--- src/rtl/branch_target_predictor.sv ---
// branch_target_predictor: fetch PC unit with a direct-mapped BTB, 2-bit direction counters,
// misprediction redirect and saturating branch statistics.
module branch_target_predictor #(
    parameter logic [31:0] PC_INIT = 32'h0,
    parameter int          ENTRIES = 16
) (
    input  logic        CLK,
    input  logic        nRST,
    input  logic        pc_en,
    output logic [31:0] pc,
    output logic        pred_taken,
    output logic [31:0] pred_target,
    input  logic        res_valid,
    input  logic [31:0] res_pc,
    input  logic        res_is_cond,
    input  logic        res_taken,
    input  logic [31:0] res_target,
    input  logic        res_pred_taken,
    input  logic [31:0] res_pred_target,
    output logic        mispredict,
    output logic [31:0] stat_branches,
    output logic [31:0] stat_mispred
);
    localparam int IDX_W = $clog2(ENTRIES);
    localparam int TAG_W = 30 - IDX_W;

    logic             valid_q  [ENTRIES];
    logic [TAG_W-1:0] tag_q    [ENTRIES];
    logic [29:0]      target_q [ENTRIES];
    logic [1:0]       ctr_q    [ENTRIES];
    logic [31:0]      pc_q, pc_d, br_q, br_d, mp_q, mp_d;
    logic [IDX_W-1:0] idx, ridx;
    logic             hit, rhit, wr_en;
    logic [1:0]       rctr, wr_ctr;
    logic [29:0]      wr_target;

    assign idx         = pc_q[IDX_W+1:2];
    assign hit         = valid_q[idx] && (tag_q[idx] == pc_q[31:IDX_W+2]);
    assign pred_taken  = hit & ctr_q[idx][1];
    assign pred_target = hit ? {target_q[idx], 2'b00} : 32'h0;
    assign ridx        = res_pc[IDX_W+1:2];
    assign rhit        = valid_q[ridx] && (tag_q[ridx] == res_pc[31:IDX_W+2]);
    assign rctr        = ctr_q[ridx];
    assign mispredict  = res_valid & ((res_taken != res_pred_taken) |
                                      (res_taken & (res_target != res_pred_target)));
    assign pc            = pc_q;
    assign stat_branches = br_q;
    assign stat_mispred  = mp_q;

    always_comb begin
        pc_d = mispredict ? (res_taken ? res_target : res_pc + 32'd4)
             : pc_en ? (pred_taken ? pred_target : pc_q + 32'd4) : pc_q;
        br_d = (res_valid && br_q != 32'hFFFF_FFFF) ? br_q + 32'd1 : br_q;
        mp_d = (mispredict && mp_q != 32'hFFFF_FFFF) ? mp_q + 32'd1 : mp_q;
        // Allocate only on taken misses; a not-taken miss leaves the table alone.
        wr_en = res_valid & (rhit | res_taken);
        wr_ctr = !rhit ? (res_is_cond ? 2'b10 : 2'b11)
               : !res_is_cond ? 2'b11
               : res_taken ? (rctr == 2'b11 ? rctr : rctr + 2'd1)
               : (rctr == 2'b00 ? rctr : rctr - 2'd1);
        wr_target = (rhit & !res_taken) ? target_q[ridx] : res_target[31:2];
    end

    always_ff @(posedge CLK or negedge nRST) begin
        if (!nRST) begin
            pc_q <= PC_INIT;
            br_q <= '0;
            mp_q <= '0;
            for (int i = 0; i < ENTRIES; i++) begin
                valid_q[i]  <= 1'b0;
                tag_q[i]    <= '0;
                target_q[i] <= '0;
                ctr_q[i]    <= 2'b01;
            end
        end else begin
            pc_q <= pc_d;
            br_q <= br_d;
            mp_q <= mp_d;
            if (wr_en) begin
                valid_q[ridx]  <= 1'b1;
                tag_q[ridx]    <= res_pc[31:IDX_W+2];
                target_q[ridx] <= wr_target;
                ctr_q[ridx]    <= wr_ctr;
            end
        end
    end
endmodule

--- config.mk ---
export PLATFORM = ihp-sg13g2
export DESIGN_NAME = branch_target_predictor
export DESIGN_NICKNAME = d
export VERILOG_FILES = /design/src/rtl/branch_target_predictor.sv
export SDC_FILE = /design/constraint.sdc
export NUM_CORES = 2
export LEC_CHECK = 0
export BUFFER_PORTS_ARGS = -buffer_cell sg13g2_buf_2
export CELL_PAD_IN_SITES_DETAIL_PLACEMENT = 2
export CELL_PAD_IN_SITES_GLOBAL_PLACEMENT = 2
export CORE_ASPECT_RATIO = 0.5
export CORE_MARGIN = 25
export CORE_UTILIZATION = 30
export CTS_CLUSTER_DIAMETER = 50
export DETAILED_ROUTE_END_ITERATION = 8
export PLACE_DENSITY = 0.64
export SLEW_MARGIN = 20
export SYNTH_ARGS = -nofsm -noshare
export SYNTH_HDL_FRONTEND = slang
export SYNTH_SLANG_ARGS = --single-unit
--- constraint.sdc ---
create_clock -name CLK -period 3 [get_ports CLK]
set_input_delay 0.15 -clock CLK [delete_from_list [all_inputs] [get_ports CLK]]
set_output_delay 0.15 -clock CLK [all_outputs]
set_load 0.1 [all_outputs]
Yosys cells after proc, flatten, opt, wreduce, memory -nomap -nowiden
Cells that the tools add are included.
{"block": "op_classes", "div_mod_pow": 0, "bitwise": 10, "magnitude_cmp": 3, "n_reduce_logical": 8, "n_shift": 0, "muxes": 47, "addsub": 6, "eq_ne": 7, "mul": 0}
{"op": "$bwmux 480", "n": 1}
{"op": "$bwmux 416", "n": 1}
{"op": "$bmux 30 s4", "n": 2}
{"op": "$bmux 26 s4", "n": 2}
{"op": "$mux 30", "n": 6}
{"op": "$mux 32", "n": 5}
{"op": "$mux 26", "n": 5}
{"op": "$demux 30 s4", "n": 1}
{"op": "$demux 26 s4", "n": 1}
{"op": "$add 32x1->32 const B", "n": 2}
{"op": "$add 32x3->32 const B", "n": 2}
{"op": "$ne 32x32->1 const B", "n": 2}
{"op": "$eq 26x26->1", "n": 2}
{"op": "$bwmux 32", "n": 1}
{"op": "$ne 32x32->1", "n": 1}
{"op": "$mux 2", "n": 10}
{"op": "$bmux 2 s4", "n": 2}
{"op": "$or 16x16->16", "n": 1}
{"op": "$ge 5x5->1 const B", "n": 2}
{"op": "$not 4->5", "n": 2}
{"op": "$bmux 1 s4", "n": 2}
{"op": "$demux 2 s4", "n": 1}
{"op": "$mux 1", "n": 6}
{"op": "$and 1x1->1", "n": 5}
{"op": "11 further kinds", "n": 16}
{"block": "word_totals", "ramBits": 0, "rom_bits": 0, "register_bits": 1040, "word_cells": 148, "n_memories": 0, "latch_bits": 0}

Depth between registers and ports, before layout
{"block": "depth", "depth_word": 10, "depth_mapped": 19, "depth_no_buf": 10}

Worst setup path before layout
OpenSTA, ideal clock, no wires.
{"block": "synth_path", "kind": "register to output", "startpoint": "register pc_q[2] (netlist: pc[2])", "endpoint": "output port pred_target[11]", "arrival_time_ns": 2.782, "slack_ns": 0.068, "n_path_buf": 8, "path_stages_with_launch": 12, "path_cell_list": "dfrbpq_1 -> buf_2 -> buf_8 -> buf_8 -> buf_4 -> buf_4 -> buf_4 -> buf_2 -> buf_2 -> mux4_1 -> mux4_1 -> nor2b_1"}
{"block": "synth_between", "elab_chain_len": 7, "word_cells_on_any_way": 13}
{"element": "start, declared", "line_no": "31", "source": "logic [31:0] pc_q, pc_d, br_q, br_d, mp_q, mp_d;"}
{"element": "start signal, assigned", "line_no": "76", "source": "pc_q <= pc_d;"}
{"element": "$not 4->5 (not written as such) *", "line_no": "38, 40"}
{"element": "$bmux 26 s4", "line_no": "38", "source": "assign hit = valid_q[idx] && (tag_q[idx] == pc_q[31:IDX_W+2]);"}
{"element": "$mux 26 (not written as such) (2 in a row)", "line_no": "38"}
{"element": "$eq 26x26->1", "line_no": "38"}
{"element": "$logic_and 1x1->1", "line_no": "38"}
{"element": "$mux 32 *", "line_no": "40", "source": "assign pred_target = hit ? {target_q[idx], 2'b00} : 32'h0;"}
{"element": "end, declared", "line_no": "12", "source": "output logic [31:0] pred_target,"}
Mark *: on every way between the ends. The rest lies on a longest branch, timed or not. The select of a mux whose other input is x is not followed.

Final worst setup path
{"block": "layout_path", "startpoint": "register pc_q[3] (netlist: pc[3])", "endpoint": "output port pred_target[15]"}
Same word-level chain as after synthesis.

==> metrics.md <==
| Metric | Value |
|---|---|
| RSZ-0062 raised after global routing | `true` |
| Largest net degree at the start of global routing | `9` |
| # diodes | `0` |
| Seq cells post-synth | `1040` |
| Levels on crit path | `16` |
| CP Launch Point | `pc[3]` |
| Yosys cell types | `37` |
| # IOs | `233` |
| Fmax | `~0.34 GHz` |
| R2R Setup Slk | `~0.16 ns` |
| Logic gate share of total power | `18.3%` |
| Final total power | `47.9 mW` |
| Sw Share | `21.9%` |
| R2R Path End | `pc[2]` |
| Crit share post-route | `98.9%` |
| Delay-heaviest family, CP | `buffers and inverters` |
| Min-delay worst type | `in -> reg` |
| Minimum clock period | `slightly below 3 ns` |
| Synth area leader | `dfrbpq_1` |
| Max-slew violations | `0` |
| Worst path max stage delay | `0.27 ns` |
| PnR worst setup slack | `0.0324 ns` |
| Run status | `finished clean` |
| FP Rows | `~110` |
| All-layer global routing usage | `around 8.8%` |
| Power density cells | `378 nW/um^2` |
| Clock power share | `32.4%` |
| # setup viols final | `0` |
| Clock sink total | `1040` |
| Yosys Warn Count | `1` |
| Max-slew headroom | `about 77%` |
| Leakage | `15600 nW` |
| Yosys top cell area share | `47.0%` |
| Metal3 Wirelength | `roughly 140000 um` |
| Worst Path Required | `2.85 ns` |
| # Max-Cap Violations | `0` |
| Die Span Y | `475 um` |
| Slowest cell on the critical path | `or4_1` |
| Top post-synthesis cells by area | `dfrbpq_1, mux2_1, mux4_1` |
| Vias in the first global route | `43670` |
| Synth Instances | `4194` |
| Clock Path Buffers | `4` |
| Post-DP HPWL | `231000 um` |
| Average cell area after synthesis | `between 20 and 30 um^2` |
| Initial antenna violation count | `6` |
| GPL Wtd Cong | `0.470` |
| TritonRoute pass-1 iters | `4` |
| Core region area | `359000 um^2` |
| Routed wire length | `about 300000 um` |
| Area Overhead vs Synth | `16.8%` |
| Max H-tree Level | `5` |
| Setup Crit Path Kind | `reg -> out` |
| Port bufs | `230` |
| Synth cell count leaders | `mux2_1, dfrbpq_1, mux4_1, buf_1, nand2_1` |
| Final worst hold slack | `0.0985 ns` |
| Nets | `5170` |
| Cell Area, Synth | `108000 um^2` |
| DR WL/cell | `58.7 um` |
| Register area share after synthesis | `47.0%` |
| Setup crit end | `pred_target[15]` |
| P_sw | `around 10 mW` |
| Xor/xnor cell area share of the yosys netlist | `2.30%` |
| Final ANT Viol Nets | `0` |
| Post-synthesis compound-gate area fraction | `1.76%` |
| Mux contribution to synthesized area | `36.4%` |
| Clk slew on worst S/H paths | `0.03 ns` |
| Drc violations | `0` |
| Vias per inst | `7.69` |
| R2r startpoint | `pc[5]` |
| Global-route wire length before repair | `between 400000 and 500000 um` |
| Worst Path Buf+Inv | `8` |
| CTS root buf | `buf_16` |
| Critical Path AT | `2.82 ns` |
| Cell mode on critical path | `buf_16` |
| Cell depth of the worst flop-to-flop path | `19` |
| Clock latency on the worst-skew pair | `0.40 ns` |
| Hold Fails Final Rpt | `0` |
| Worst path cell trace | `buf_16 -> buf_1 -> buf_4 -> buf_4 -> mux2_1 -> a22oi_1 -> mux2_1 -> nor2_1 -> nor4_2 -> nand4_1 -> or4_1 -> buf_8 -> buf_16 -> buf_1 -> nor2_2 -> buf_16` |
| Main flop type after synthesis | `dfrbpq_1` |
| DP Worst Slack | `-0.168 ns` |
| Count leader, synth | `mux2_1` |
| Chip width | `roughly 900 um` |
| Simple-Gate Fraction of Synth Area | `around 5.1%` |
| CTS tree | `built` |
| TAP cells | `0` |
| Metal2 Wirelength | `161000 um` |
| Maximum fanout along the worst path | `8` |
| Actual slew at the worst max-slew pin | `0.575 ns` |
| Initial drt markers | `2291` |
| CP startpoint kind | `register` |
| Vias | `39521` |
| Main combinational cell family by area after synthesis | `multiplexers` |
| Pins over their fanout limit | `0` |
| Total grt overflow | `0` |
| WL Metal4 | `5440 um` |
| Internal cell power | `37.4 mW` |
| Worst Skew | `0.0171 ns` |
| CP endpoint kind | `primary output` |
| Peak VDD IR | `9670 uV` |
| Initial Util | `30.1%` |
| Num CTS Buffers | `190` |
| Proportion of layout cells with a drive suffix above 1 | `19.1%` |
| Die ar. | `427000 um^2` |
| Sequential share of power | `49.3%` |
==> area by class of cell <==
class / instances / area, um^2
clock buffers: 222 / 9740
multi-input cells: 2589 / 49600
inverters: 53 / 288
tie cells: 2 / 14.5
flip-flops and latches: 1040 / 51000
clock inverters: 39 / 270
fillers: 22193 / 233000
repair buffers: 1191 / 15700
==> cells in the final DEF (no fill, tap or decap), drive strengths merged, types with 5 or more instances in the layout <==
master,count
nor2,75
mux2,1122
and2,29
nor4,36
or2,23
nand3b,5
a22oi,23
mux4,500
nand4,41
and4,12
a21oi,51
dlygate4sd3,21
buf,1392
xor2,58
nand2b,49
nand2,150
dfrbpq,1040
o21ai,88
xnor2,114
nor3,34
a221oi,16
inv,92
nor2b,52
nand3,82
and3,11
a21o,13
==> power by group through the flow <==
stage / clock [mW] / combinational, mW / sequential [mW]
final: 15.5 / 8.77 / 23.6
after global routing: 16.1 / 9.28 / 23.8
after CTS: 15.5 / 8.73 / 23.6
after detailed placement: 0 / 8.47 / 23.7
after global placement: 0 / 8.35 / 23.5
after floorplan: 0 / 5.68 / 23.6
==> worst min path at each step <==
stage / startpoint / end / slack [ns] / cells past startpoint
6_report: res_pc[15] / tag_q[269] / 0.1 / 2
5_1_grt: res_target[14] / pc[14] / 0.02 / 4
4_1_cts: pc_en / pc[25] / 0.002 / 3
3_5_place_dp: stat_branches[20] / stat_branches[20] / 0.28 / 1
3_3_place_gp: stat_branches[26] / stat_branches[26] / 0.28 / 1
2_1_floorplan: nRST / ctr_q[0] / 0.25 / 0
==> flip-flops by register name, summed over array words and instances, names as in the netlist <==
| signal | count |
|---|---|
| target_q | 480 |
| tag_q | 416 |
| ctr_q | 32 |
| pc | 32 |
| stat_branches | 32 |
| stat_mispred | 32 |
| valid_q | 16 |
==> stage by stage <==
stage               utilization (%)  std cells  setup TNS [ns]  area [um^2]
floorplan                         -       4195               0       108000
global placement               32.1       4863           -9.16       115000
detailed placement             32.1       4863          -24.47       115000
CTS                            35.2       5145           -2.19       126000
global route                   35.2       5136           -6.36       126000
finish                         35.2       5136               0       126000
==> layer usage <==
layer / global-route usage [%] / vias up / share of wire [%]
Metal1: - / 18821 / -
Metal5: 0 / - / 0.0040
Metal2: 21.4 / 20153 / 53
Metal3: 14.4 / 544 / 45
Metal4: 0.133 / 3 / 1.8
==> logic make-up (layout without fill, tap and decap cells) <==
logic type | after synthesis | after routing
AO/OA/AOI/OAI | 191 | 191
XOR/XNOR | 172 | 172
buffers and inverters | 564 | 1505
flip-flops | 1040 | 1040
multiplexers | 1622 | 1622
other | 1 | 2
AND/OR/NAND/NOR | 604 | 604
==> repair_timing <==
item	in CTS	in global routing
endpoints found under the setup margin	50	36
pin swaps	17	13
cloned	0	0
endpoints found under the hold margin	34	0
gates resized for setup	98	25
setup buffers	9	5
hold buffers	21	0
Note: power is estimated with default switching activity, not from simulation.
